### src/rtl/tetron_placer_pkg.sv
// ============================================================================
// Module : tetron_placer_pkg
// Brief  : Shared opcodes and FSM state encoding for the tetron placer.
// Rev    : 1.0  initial release
// ============================================================================
`default_nettype none

package tetron_placer_pkg;

    localparam int FIELD_W_DEF = 10;
    localparam int FIELD_H_DEF = 20;

    typedef enum logic [1:0] {
        OP_CHECK  = 2'b00,
        OP_COMMIT = 2'b01,
        OP_ERASE  = 2'b10,
        OP_CHECK2 = 2'b11
    } op_t;

    typedef enum logic [2:0] {
        ST_IDLE   = 3'd0,
        ST_RD     = 3'd1,
        ST_RDLAST = 3'd2,
        ST_WR     = 3'd3,
        ST_DONE   = 3'd4
    } state_t;

endpackage

`default_nettype wire

### src/rtl/tetron_placer_cell_addr.sv
// ============================================================================
// Module : tetron_cell_addr
// Brief  : Anchor + sign-extended offset for one cell, with playfield bounds check.
// Rev    : 1.0  initial release
// ============================================================================
`default_nettype none

module tetron_cell_addr #(
    parameter int FIELD_W = 10,
    parameter int FIELD_H = 20,
    parameter int OFS_W   = 5
) (
    input  logic [OFS_W-1:0] anchor_row,
    input  logic [OFS_W-1:0] anchor_col,
    input  logic [OFS_W-1:0] voffset,
    input  logic [OFS_W-1:0] hoffset,
    output logic [4:0]       row,
    output logic [3:0]       col,
    output logic             inb
);

    localparam int SW = OFS_W + 1;
    localparam logic signed [SW-1:0] c_row_lim = SW'(FIELD_H);
    localparam logic signed [SW-1:0] c_col_lim = SW'(FIELD_W);

    logic signed [SW-1:0] w_r;
    logic signed [SW-1:0] w_c;

    // One extra bit keeps negative results negative instead of wrapping high.
    assign w_r = $signed({1'b0, anchor_row}) + $signed({voffset[OFS_W-1], voffset});
    assign w_c = $signed({1'b0, anchor_col}) + $signed({hoffset[OFS_W-1], hoffset});

    assign inb = !w_r[SW-1] && (w_r < c_row_lim) && !w_c[SW-1] && (w_c < c_col_lim);
    assign row = w_r[4:0];
    assign col = w_c[3:0];

endmodule

`default_nettype wire

### src/rtl/tetron_placer.sv
// ============================================================================
// Module : tetron_placer
// Brief  : Bounds-checks and collision-checks a four-block piece against the
//          playfield RAM; COMMIT writes the piece colour when no collision.
//          Define TETRON_PLACER_ERASE_EN to enable the op=10 erase path.
// Rev    : 1.0  initial release
// ============================================================================
`default_nettype none

module tetron_placer
    import tetron_placer_pkg::*;
#(
    parameter int FIELD_W = FIELD_W_DEF,
    parameter int FIELD_H = FIELD_H_DEF,
    parameter int OFS_W   = 5,
    parameter int COLOR_W = 3
) (
    input  logic               clk,
    input  logic               rst_n,
    input  logic               req,
    input  logic [1:0]         op,
    input  logic [OFS_W-1:0]   anchor_row,
    input  logic [OFS_W-1:0]   anchor_col,
    input  logic [OFS_W-1:0]   blk1_voffset,
    input  logic [OFS_W-1:0]   blk1_hoffset,
    input  logic [OFS_W-1:0]   blk2_voffset,
    input  logic [OFS_W-1:0]   blk2_hoffset,
    input  logic [OFS_W-1:0]   blk3_voffset,
    input  logic [OFS_W-1:0]   blk3_hoffset,
    input  logic [OFS_W-1:0]   blk4_voffset,
    input  logic [OFS_W-1:0]   blk4_hoffset,
    input  logic [COLOR_W-1:0] color,
    output logic               busy,
    output logic               done,
    output logic               collide,
    output logic               fld_rd_en,
    output logic               fld_we,
    output logic [4:0]         fld_row,
    output logic [3:0]         fld_col,
    input  logic [COLOR_W-1:0] fld_rdata,
    output logic [COLOR_W-1:0] fld_wdata
);

    state_t             r_state;
    logic [1:0]         r_idx;
    logic               r_commit;
    logic               r_erase;
    logic               r_rd_pend;
    logic [OFS_W-1:0]   r_arow;
    logic [OFS_W-1:0]   r_acol;
    logic [OFS_W-1:0]   r_voff [4];
    logic [OFS_W-1:0]   r_hoff [4];
    logic [COLOR_W-1:0] r_color;

    logic               w_erase_req;
    logic               w_hit;
    logic [4:0]         w_row;
    logic [3:0]         w_col;
    logic               w_inb;

`ifdef TETRON_PLACER_ERASE_EN
    assign w_erase_req = (op == OP_ERASE);
`else
    assign w_erase_req = 1'b0;
`endif

    // Read data belongs to the slot issued in the previous cycle.
    assign w_hit = r_rd_pend && (fld_rdata != {COLOR_W{1'b0}});

    tetron_cell_addr #(
        .FIELD_W (FIELD_W),
        .FIELD_H (FIELD_H),
        .OFS_W   (OFS_W)
    ) u_cell_addr (
        .anchor_row (r_arow),
        .anchor_col (r_acol),
        .voffset    (r_voff[r_idx]),
        .hoffset    (r_hoff[r_idx]),
        .row        (w_row),
        .col        (w_col),
        .inb        (w_inb)
    );

    always_comb begin
        fld_rd_en = 1'b0;
        fld_we    = 1'b0;
        fld_row   = 5'd0;
        fld_col   = 4'd0;
        fld_wdata = {COLOR_W{1'b0}};
        if (r_state == ST_RD) begin
            fld_rd_en = w_inb;
            if (w_inb) begin
                fld_row = w_row;
                fld_col = w_col;
            end
        end else if (r_state == ST_WR) begin
            fld_we    = w_inb;
            fld_wdata = r_erase ? {COLOR_W{1'b0}} : r_color;
            if (w_inb) begin
                fld_row = w_row;
                fld_col = w_col;
            end
        end
    end

    always_ff @(posedge clk or negedge rst_n) begin
        if (!rst_n) begin
            r_state   <= ST_IDLE;
            r_idx     <= 2'd0;
            r_commit  <= 1'b0;
            r_erase   <= 1'b0;
            r_rd_pend <= 1'b0;
            r_arow    <= '0;
            r_acol    <= '0;
            r_color   <= '0;
            for (int i = 0; i < 4; i++) begin
                r_voff[i] <= '0;
                r_hoff[i] <= '0;
            end
            busy      <= 1'b0;
            done      <= 1'b0;
            collide   <= 1'b0;
        end else begin
            done <= 1'b0;
            case (r_state)
                ST_IDLE: begin
                    if (req) begin
                        r_commit  <= (op == OP_COMMIT);
                        r_erase   <= w_erase_req;
                        r_arow    <= anchor_row;
                        r_acol    <= anchor_col;
                        r_voff[0] <= blk1_voffset;
                        r_hoff[0] <= blk1_hoffset;
                        r_voff[1] <= blk2_voffset;
                        r_hoff[1] <= blk2_hoffset;
                        r_voff[2] <= blk3_voffset;
                        r_hoff[2] <= blk3_hoffset;
                        r_voff[3] <= blk4_voffset;
                        r_hoff[3] <= blk4_hoffset;
                        r_color   <= color;
                        r_idx     <= 2'd0;
                        r_rd_pend <= 1'b0;
                        collide   <= 1'b0;
                        busy      <= 1'b1;
                        r_state   <= w_erase_req ? ST_WR : ST_RD;
                    end
                end
                ST_RD: begin
                    r_rd_pend <= w_inb;
                    if (!w_inb || w_hit) begin
                        collide <= 1'b1;
                    end
                    r_idx <= r_idx + 2'd1;
                    if (r_idx == 2'd3) begin
                        r_state <= ST_RDLAST;
                    end
                end
                ST_RDLAST: begin
                    r_rd_pend <= 1'b0;
                    if (w_hit) begin
                        collide <= 1'b1;
                    end
                    if (r_commit && !collide && !w_hit) begin
                        r_state <= ST_WR;
                    end else begin
                        r_state <= ST_DONE;
                        done    <= 1'b1;
                    end
                end
                ST_WR: begin
                    r_idx <= r_idx + 2'd1;
                    if (r_idx == 2'd3) begin
                        r_state <= ST_DONE;
                        done    <= 1'b1;
                    end
                end
                ST_DONE: begin
                    busy    <= 1'b0;
                    r_state <= ST_IDLE;
                end
                default: begin
                    busy    <= 1'b0;
                    r_state <= ST_IDLE;
                end
            endcase
        end
    end

endmodule

`default_nettype wire
### config.mk
export PLATFORM = ihp-sg13g2
export DESIGN_NAME = tetron_placer
export DESIGN_NICKNAME = d
export VERILOG_FILES = /design/src/rtl/tetron_placer_pkg.sv /design/src/rtl/tetron_placer_cell_addr.sv /design/src/rtl/tetron_placer.sv
export SDC_FILE = /design/constraint.sdc
export NUM_CORES = 1
export LEC_CHECK = 0
export BUFFER_PORTS_ARGS = -buffer_cell sg13g2_buf_4
export CORE_UTILIZATION = 59
export CTS_CLUSTER_SIZE = 8
export DETAILED_ROUTE_END_ITERATION = 10
export PLACE_DENSITY = 0.87
export SETUP_SLACK_MARGIN = 0.4
export SLEW_MARGIN = 20
export SYNTH_ARGS = -nofsm -noshare
export SYNTH_HDL_FRONTEND = slang
export SYNTH_SLANG_ARGS = --single-unit
### constraint.sdc
create_clock -name clk -period 5.4 [get_ports clk]
set_clock_uncertainty 0.2 [all_clocks]
set_input_delay 0.27 -clock clk [delete_from_list [all_inputs] [get_ports clk]]
set_output_delay 0.27 -clock clk [all_outputs]
set_load 0.02 [all_outputs]
# Word level (Yosys, flattened, before mapping)
# Cells that the tools add are included.
# op_classes
addsub,3
n_eq_ne,10
bitwise,2
n_lt_le_gt_ge,3
n_mux,34
reduce_logical,24
# ops
op,count
$mux W5,7
$bmux W5 S2,2
$mux W3,6
$add A6 B5 Y6,2
$mux W4,3
$pmux W3 S4,1
$mux W1,9
$reduce_and A2 Y1,4
$eq A3 B2 Y1 const B,2
$logic_and A1 B1 Y1,6
$lt A6 B5 Y1 const B,1
$lt A6 B6 Y1 const B,1
$ne A2 B1 Y1 const B,3
$pmux W1 S3,2
$reduce_bool A3 Y1,2
$logic_not A1 Y1,5
$ne A2 B2 Y1 const B,2
$pmux W1 S2,2
$pmux W2 S2,1
$reduce_and A4 Y1,1
$eq A3 B1 Y1 const B,1
$ge A3 B3 Y1 const B,1
$logic_not A3 Y1,1
$not A2 Y3,1
other kinds (10),10
# word_totals
elab_cells,94
reg_bits,63
out_inout_bits,17
inputBits,61

# Longest topological paths before layout
# Gate-level depths: netlist (run 1).
# depth
word_depth,13
depth_mapped,11
depth_no_buf,8

# Modules after synthesis
# From an unflattened synthesis (run 1), not the netlist that was laid out.
# unflattened
cells_unflattened,262
area_unflattened_um2,5800.4
# modules_own_cells
mod,n_inst,cells_per_inst,area_each_um2,seq_area_each_um2
tetron_placer,1,198,5125.6,3086.3
tetron_cell_addr,1,64,674.8,0.0

# Worst setup path before layout (run 1)
# OpenSTA, ideal clock, no wires.
# synth_path
path_type,reg2out
from,reg r_idx[0]
to,out fld_row[3]
required_time_ps,4930
stages_incl_launch_ff,11
arrival_time_ps,1741
path_slack_ps,3189
path_buffers,2
path_cell_list,dfrbpq_1 -> buf_16 -> mux4_1 -> a21o_2 -> a221oi_1 -> nand3b_1 -> nand4_1 -> or3_1 -> or4_1 -> buf_8 -> a21oi_2
# synth_via
elab_chain_len,12
elab_cells_between_ends,19
cone_classes,add/sub (2); order compare (2); mux (9); bitwise (1); reduce/logical (5)
# synth_rtl
item,line,source
start: declaration,tetron_placer.sv:45,logic [1:0] r_idx;
start signal: assignment,tetron_placer.sv:153,r_idx <= r_idx + 2'd1;
start signal: assignment,tetron_placer.sv:171,r_idx <= r_idx + 2'd1;
$not A2 Y3 (not written as such) *,"tetron_placer.sv:77, tetron_placer.sv:78",
$bmux W5 S2,tetron_placer.sv:77,".voffset (r_voff[r_idx]),"
$mux W5 (not written as such) (2 in a row),tetron_placer.sv:77,
$add A6 B5 Y6,tetron_placer_cell_addr.sv:30,"assign w_r = $signed({1'b0, anchor_row}) + $signed({voffset[OFS_W-1], voffset});"
$lt A6 B6 Y1 / $logic_not A1 Y1 (equally long branches),tetron_placer_cell_addr.sv:33,assign inb = !w_r[SW-1] && (w_r < c_row_lim) && !w_c[SW-1] && (w_c < c_col_lim);
$logic_and A1 B1 Y1 (3 in a row),tetron_placer_cell_addr.sv:33,
$mux W5 *,"tetron_placer.sv:92, tetron_placer.sv:99",
$mux W5,tetron_placer.sv:96,end else if (r_state == ST_WR) begin
$mux W5 *,tetron_placer.sv:90,if (r_state == ST_RD) begin
end: declaration,tetron_placer.sv:38,"output logic [4:0] fld_row,"
# Every way passes the cells marked *; elsewhere a longest branch is shown, timed or not. The select of a mux whose other input is x is not followed.

# Worst setup path after layout (run 1)
# layout_path
from,reg r_idx[0]
to,out fld_row[4]
# Same word-level chain as after synthesis.

==> results of run 1 <==
==> state kept, by name, indices dropped and copies added (netlist names), 2 cells and up <==
signal,count
r_voff,20
r_idx,2
r_state,3
r_color,3
r_acol,5
r_arow,5
r_hoff,20
==> tightest hold or removal path, stage by stage (launching register included) <==
cell      delay, ns
dfrbpq_1       0.19
nand2_1        0.04
o21ai_1        0.05
==> worst paths after layout <==
check,cells past startpoint,to,slack [ns],start
min in group asynchronous,2,r_color[0],0.29,rst_n
worst min-delay path,2,r_commit,0.12,r_commit
worst min register to register,2,r_commit,0.12,r_commit
max in group asynchronous,6,r_hoff[5],3.63,rst_n
worst max register to register,10,r_rd_pend,2.45,r_idx[0]
worst max-delay path,11,fld_row[4],1.88,r_idx[0]
==> metal layers <==
metal   vias to the layer above  share of wire  global-route usage
Metal1                     1433              -                   -
Metal5                        -              0                   0
Metal4                        0          0.085             0.00811
Metal3                      200           0.36               0.157
Metal2                     1506           0.55               0.346
==> cell type report <==
cell class | instances | area [um2] | area share
inverters | 12 | 65.3 | 0.00762
clock inverters | 1 | 5.44 | 0.000635
repair buffers | 162 | 2250 | 0.263
clock buffers | 17 | 392 | 0.0457
flip-flops and latches | 63 | 3090 | 0.360
multi-input cells | 203 | 2780 | 0.324
==> synthesized netlist by cell type (2+ instances only) <==
master / count
dfrbpq_1: 63
mux2_1: 58
o21ai_1: 16
xnor2_1: 14
nand2_1: 13
a21oi_1: 12
inv_1: 12
nor2_1: 12
and2_1: 11
buf_1: 10
mux4_1: 9
nor2_2: 9
nor3_1: 8
nand3_1: 5
nand2b_1: 4
nor2b_1: 4
a21o_1: 3
a221oi_1: 3
a22oi_1: 3
nand3b_1: 3
or3_1: 3
and3_1: 2
and4_1: 2
buf_2: 2
buf_8: 2
nor4_1: 2
or2_1: 2
==> power by group <==
part / switching, uW / total, uW / internal, uW
Clock: 142 / 366 / 224
Combinational: 573 / 1120 / 549
Sequential: 123 / 1070 / 951
Total: 839 / 2560 / 1720
==> per-stage QoR <==
step                total power (uW)   util  setup WS (ns)
detailed placement              2070  0.728           2.42
floorplan                       1830      -           3.19
global route                    2680  0.862           1.72
CTS                             2460  0.862           2.05
finish                          2560  0.862           1.88
global placement                2030  0.728           2.52
==> what timing repair did <==
action | in CTS | in global routing
hold buffers | 57 | 0
hold endpoints to repair | 58 | 0
endpoints found under the setup margin | 0 | 0
==> logic make-up (layout without fill, tap and decap cells) <==
family | Yosys count | in the layout | share of synthesized area
AOI/OAI and AO/OA | 39 | 39 | 0.0650
xor gates and xnor gates | 15 | 15 | 0.0356
buffers and inverters | 27 | 192 | 0.0407
DFF | 63 | 63 | 0.505
muxes | 67 | 67 | 0.228
and+or+nand+nor | 82 | 82 | 0.125
==> results summary, run 1 <==
The shortest period the worst path allows came out at approximately 3.5 ns. The largest area contributor in the synthesized netlist is dfrbpq_1. The vertical die dimension came out at 137 um. For this block, the via count after detailed routing is between 3k and 4k. The total setup buffers inserted after CTS is 0. The count of buffers added on input and output ports is 77. The well-tap cell count is 0. The number of global-route vias before repair is 3207. The total Metal4 wirelength after detailed routing came out at between 1 and 1.5 mm. The kind of end point of the critical path is a primary output. The kind of cell with the highest combined delay along the critical path is buffers and inverters. For this run, design rule violations remaining after detail routing come to 0. The transition time at the pin with the least slew margin is between 0.3 and 0.4 ns. From synthesis to final layout, the design area changed by 40.4%. The routed length per instance is 34.3 um. The worst slew margin relative to its limit is 0.856. The number of nets in the finished design is 520.

The later pin in the worst-skew pair is clocked with a latency of ~0.34 ns. Leaving out fill and tap cells, the most frequent cells in the layout are 78 x buf_4, 63 x dfrbpq_1, 58 x mux2_1. In the post-synthesis netlist, the biggest area contributors are dfrbpq_1 51%, mux2_1 17%, mux4_1 5.6%. Entering global routing, the biggest net connects 17 pins. TritonCTS built the clock tree. Together, buffers and inverters on the worst path number 3. The final total negative setup slack came out at 0 ns. The library cell contributing the largest single delay on the critical path is a221oi_1. The number of hold violations in the final report came out at 0.

The detail route stage leaves a number of antenna-violating nets equal to 0. The average cell area after synthesis came out at 20.9 um2. The final reports fail on fanout limit. The worst setup path is of the flop to primary output kind. The flow ran to the end, but the final reports show violations.

The clock transition at the register clock pins on the worst setup and hold paths after CTS came out at roughly 0.03 ns. The first global-routing pass estimated around 24 mm of wire. The total number of clock tree sinks came out at 63.

The worst path required time came out at roughly 5 ns. The final max-slew violation count came to 0. The antenna cell count came out at 0.

The cell at the root of the clock tree is buf_4. The gate count of the mapped netlist came out at 293. For this run, the number of Yosys warnings is 1.

The filler cell count is 257. The net count of the mapped netlist came out at ~350. Wires add up to between 15 and 20 mm. The number of buffers created by CTS came out at 17.

The worst setup path is launched from a flop. In the final layout, the share of cells above drive strength 1 is 0.229. Setup repair after global routing left no endpoint under its margin. For this configuration, the core starts out at a cell density of 0.614. The most used cell along the critical path is buf_1. The number of antenna violations at the first check in global routing came out at 0.

Synthesis inferred between 60 and 70 register bits. At the end of routability-driven placement, the weighted congestion stood at 0.517. The share of synthesized area in the top cell type comes to 0.505. In this run the cell area of the synthesized design comes to between 6000 and 7000 um2. The area of the die came out at between 15000 and 20000 um2. The wire length on Metal3 is around 5.7 mm. Among all flip-flop cells after synthesis, the most frequent one is dfrbpq_1. The total overflow left after global routing is 0. The H-tree depth is 4. After the first detailed-routing iteration, the DRC count stood at 208. Data on the critical path arrives at its endpoint at 3.05 ns. The power density normalized to cell area came out at 299 nW/um2.

Gates resized during post-CTS repair numbered 0. The count of placed standard cells including taps came out at about 380. The number of iterations in the first detailed-routing pass came out at 4. The sum of routed wire segments on Metal2 is about 8.6 mm. The analysis attributes to cell leakage a power of 0.189 uW. The placed cell area came out at just over 7000 um2.

The worst IR drop on VDD is around 3.5 mV. The count of pins on the block boundary is 78. The number of setup violations in the final report came out at 0.

The die boundary width is about 140 um. The mean number of vias per cell came out at between 6 and 7. The critical path goes through buf_1 > mux4_1 > nand2_1 > a221oi_1 > o21ai_1 > a21oi_1 > mux2_1 > or4_1 > buf_1 > nor2_2 > buf_4. The tightest min-delay check is of the flop to flop type. The max-fanout violation count was 1. The finished cells cover ~8600 um2.

The biggest fanout along the worst timing path came out at 8. In the finished design, the share of the clock period the worst path needs comes to 0.652. In this run, distinct cell masters in the synthesized netlist total 33. The post-detailed-placement half-perimeter wirelength is ~9.0 mm. Across the run, the number of max-cap violations was 0. The library cell used most frequently in the layout, excluding fill and tap cells, is buf_4.

The portion of the post-synthesis area used by sequential elements came out at 0.505. The filler-free cell count of the finished design came out at 458. In this design, the stage delay of the slowest critical-path cell is 0.35 ns. The maximum frequency from static timing analysis came out at about 280 MHz. Across every metal layer, demand over resource in global routing totals 0.122.

The worst hold slack after final layout came out at between 0.1 and 0.15 ns. The maximum clock path buffer count is 2. The initialized floorplan defines 26 standard-cell rows. The core region area is 9950 um2.
No activity file was read; power rests on OpenSTA's default activity.
==> run 2: changes to the inputs <==
- CORE_UTILIZATION: 59 -> 50
- PLACE_DENSITY: 0.87 -> 0.78
- clock period: 5.4 -> 3 ns (I/O delays scaled with it)
==> results summary, run 2 (synthesized netlist as in run 1, its figures left out) <==
The transition time at the pin with the least slew margin is between 0.2 and 0.3 ns. Along the worst hold path, the cell count comes to 6. Measured on the finished design, the core utilization comes to 0.764. The number of vias in the routed layout is 2916. Across all register-to-register paths, the minimum setup slack is slightly below 0.9 ns. The final non-filler cell area came out at roughly 8900 um2. The power density normalized to cell area is roughly 530 nW/um2.

The element type at the critical path start is a flop. The wire length of the first global-routing pass is 20.3 mm. The total power consumption of the routed design came out at between 4000 and 5000 uW. The well-tap cell count came out at 0. The H-tree depth came out at 4. Setup repair after global routing could not meet its margin everywhere. In the layout the commonest cells are 84 x buf_4, 61 x dfrbpq_1, 58 x mux2_1. The category of the most critical setup path is flop to primary output. The antenna cell count came out at 0. After routing, the total negative slack on setup checks comes to 0 ns. The worst path required time came out at approximately 2.7 ns. Summed over all cells, the static leakage comes to 0.271 uW. The number of antenna violations at the first check in global routing came out at 0. The worst slew margin relative to its limit came out at 0.897.

The clock transition at the register clock pins on the worst setup and hold paths after CTS is about 0.030 ns. The final max-slew violation count is 0. The worst min-delay path startpoint is fld_rdata[2].

The share of the cycle needed by the critical path after routing is 0.862. The residual antenna-violating net count after detailed routing came out at 0. The sum of overflow across all layers after global routing came out at 0. For hold timing, the worst endpoint is collide.

The initialized floorplan defines 28 standard-cell rows. The number of setup violations in the final report came out at 0. The worst hold slack after final layout is 0.00933 ns. The filler cell count came out at approximately 400. The depth of the worst register-to-register path is 10. The total area inside the core boundary comes to ~12000 um2. The violation count after the first detailed-route iteration is approximately 170. The kind of end point of the critical path is a primary output. The biggest fanout along the worst timing path came out at 6. Using the TritonRoute via totals, the vias-per-cell ratio works out to roughly 6.0.

The final reports fail on fanout limit. In the final design database the tool counted 549 nets. The placed cell area is a little over 7000 um2. The worst IR drop on VDD is approximately 7.2 mV. The maximum clock path buffer count is 2. The post-detailed-routing wire length came out at between 10 and 15 mm. The worst hold path belongs to the class input port to flop.

The endpoint identified for the worst register-to-register timing path is r_rd_pend. The max-fanout violation count came out at 1. In this run the count of I/O pins placed on the die edge is between 70 and 80. The data arrival time of the worst path is 2.24 ns. The insertion delay of the later-clocked pin in the worst-skew pair came out at around 0.33 ns. The congestion estimate from routability-driven global placement came to ~0.53. The post-detailed-placement half-perimeter wirelength came out at 9.15 mm. The library cell used most frequently in the layout, excluding fill and tap cells, is buf_4. The cell at the root of the clock tree is buf_4. Max-cap violations in this run came to 0. The smallest clock period supported by the final layout is computed as roughly 2.6 ns. Dividing the detail-routed wire length by the instance count gives ~27 um. The maximum frequency from static timing analysis is between 300 and 400 MHz.

The number of port buffers came out at 77. The number of global-route vias before repair came out at around 3.0k. The total global routing track utilization is 0.0860. TritonCTS built the clock tree.

The number of iterations in the first detailed-routing pass came out at 4. The run finished, with violations left. The total number of clock tree sinks is 63. The vertical die dimension came out at 146 um. The largest net degree at the start of global routing came out at 17. The number of remaining DRC errors is 0.

The relative area change from synthesis to final layout is 45.4%. Of the cells placed in the final design, the portion with a size suffix greater than 1 is 0.255. The die is between 100 and 150 um wide. The critical register-to-register path startpoint is r_idx[0]. The number of buffers created by CTS came out at 17. The area of the die came out at about 21000 um2. The largest registers in the layout are r_hoff x20, r_voff x20. The number of hold violations in the final report is 0.

For this configuration, the core starts out at a cell density of 0.525.
run 2: how the worst max path moves through the flow:
stage | end | startpoint | cells past startpoint | slack [ns]
after global routing | fld_row[1] | r_idx[0] | 11 | 0.28
after floorplan | fld_row[3] | r_idx[0] | 10 | 0.91
after global placement | fld_row[3] | r_idx[0] | 12 | 0.36
after detailed placement | fld_row[3] | r_idx[0] | 12 | 0.26
final | fld_row[1] | r_idx[0] | 11 | 0.41
after CTS | fld_col[1] | r_idx[0] | 9 | 0.40
run 2: critical path: stages, from the launching register on:
cell and delay (ns):
dfrbpq_2 0.22, buf_4 0.09, mux4_1 0.23, nand2_1 0.10
a221oi_1 0.25, o21ai_1 0.17, a21oi_2 0.10, mux2_1 0.19
or4_1 0.23, buf_2 0.11, nor2_2 0.09, buf_4 0.12
run 2: stage by stage:
| step | cells | setup WS, ns |
|---|---|---|
| 2_1_floorplan | 293 | 0.909 |
| 3_3_place_gp | 382 | 0.364 |
| 3_5_place_dp | 382 | 0.258 |
| 4_1_cts | 468 | 0.405 |
| 5_1_grt | 487 | 0.281 |
| 6_report | 487 | 0.415 |
run 2: timing repair:
| item | in CTS | in global routing |
|---|---|---|
| gates resized for setup | 9 | 5 |
| endpoints found under the setup margin | 12 | 11 |
| cloned | 0 | 0 |
| endpoints found under the hold margin | 63 | 0 |
| pin swaps | 3 | 12 |
| setup buffers | 11 | 19 |
| hold buffers | 57 | 0 |
run 2: cell type report:
cell class              instances  area (um2)  area share
clock inverters                 1        5.44    0.000613
repair buffers                191        2530       0.285
multi-input cells             203        2800       0.315
clock buffers                  17         392      0.0441
inverters                      12        65.3     0.00735
flip-flops and latches         63        3090       0.348
run 2: where the power goes:
group	total, uW	internal (uW)	switching (uW)
clock	628	402	226
sequential	1900	1710	189
combinational	2140	1140	999
run 2: routing by layer:
metal / track usage / share of wire / wire [um]
Metal2: 0.229 / 0.55 / 7270
Metal3: 0.125 / 0.41 / 5430
Metal4: 0.00326 / 0.040 / 530
Metal5: 0 / 0.00015 / 2
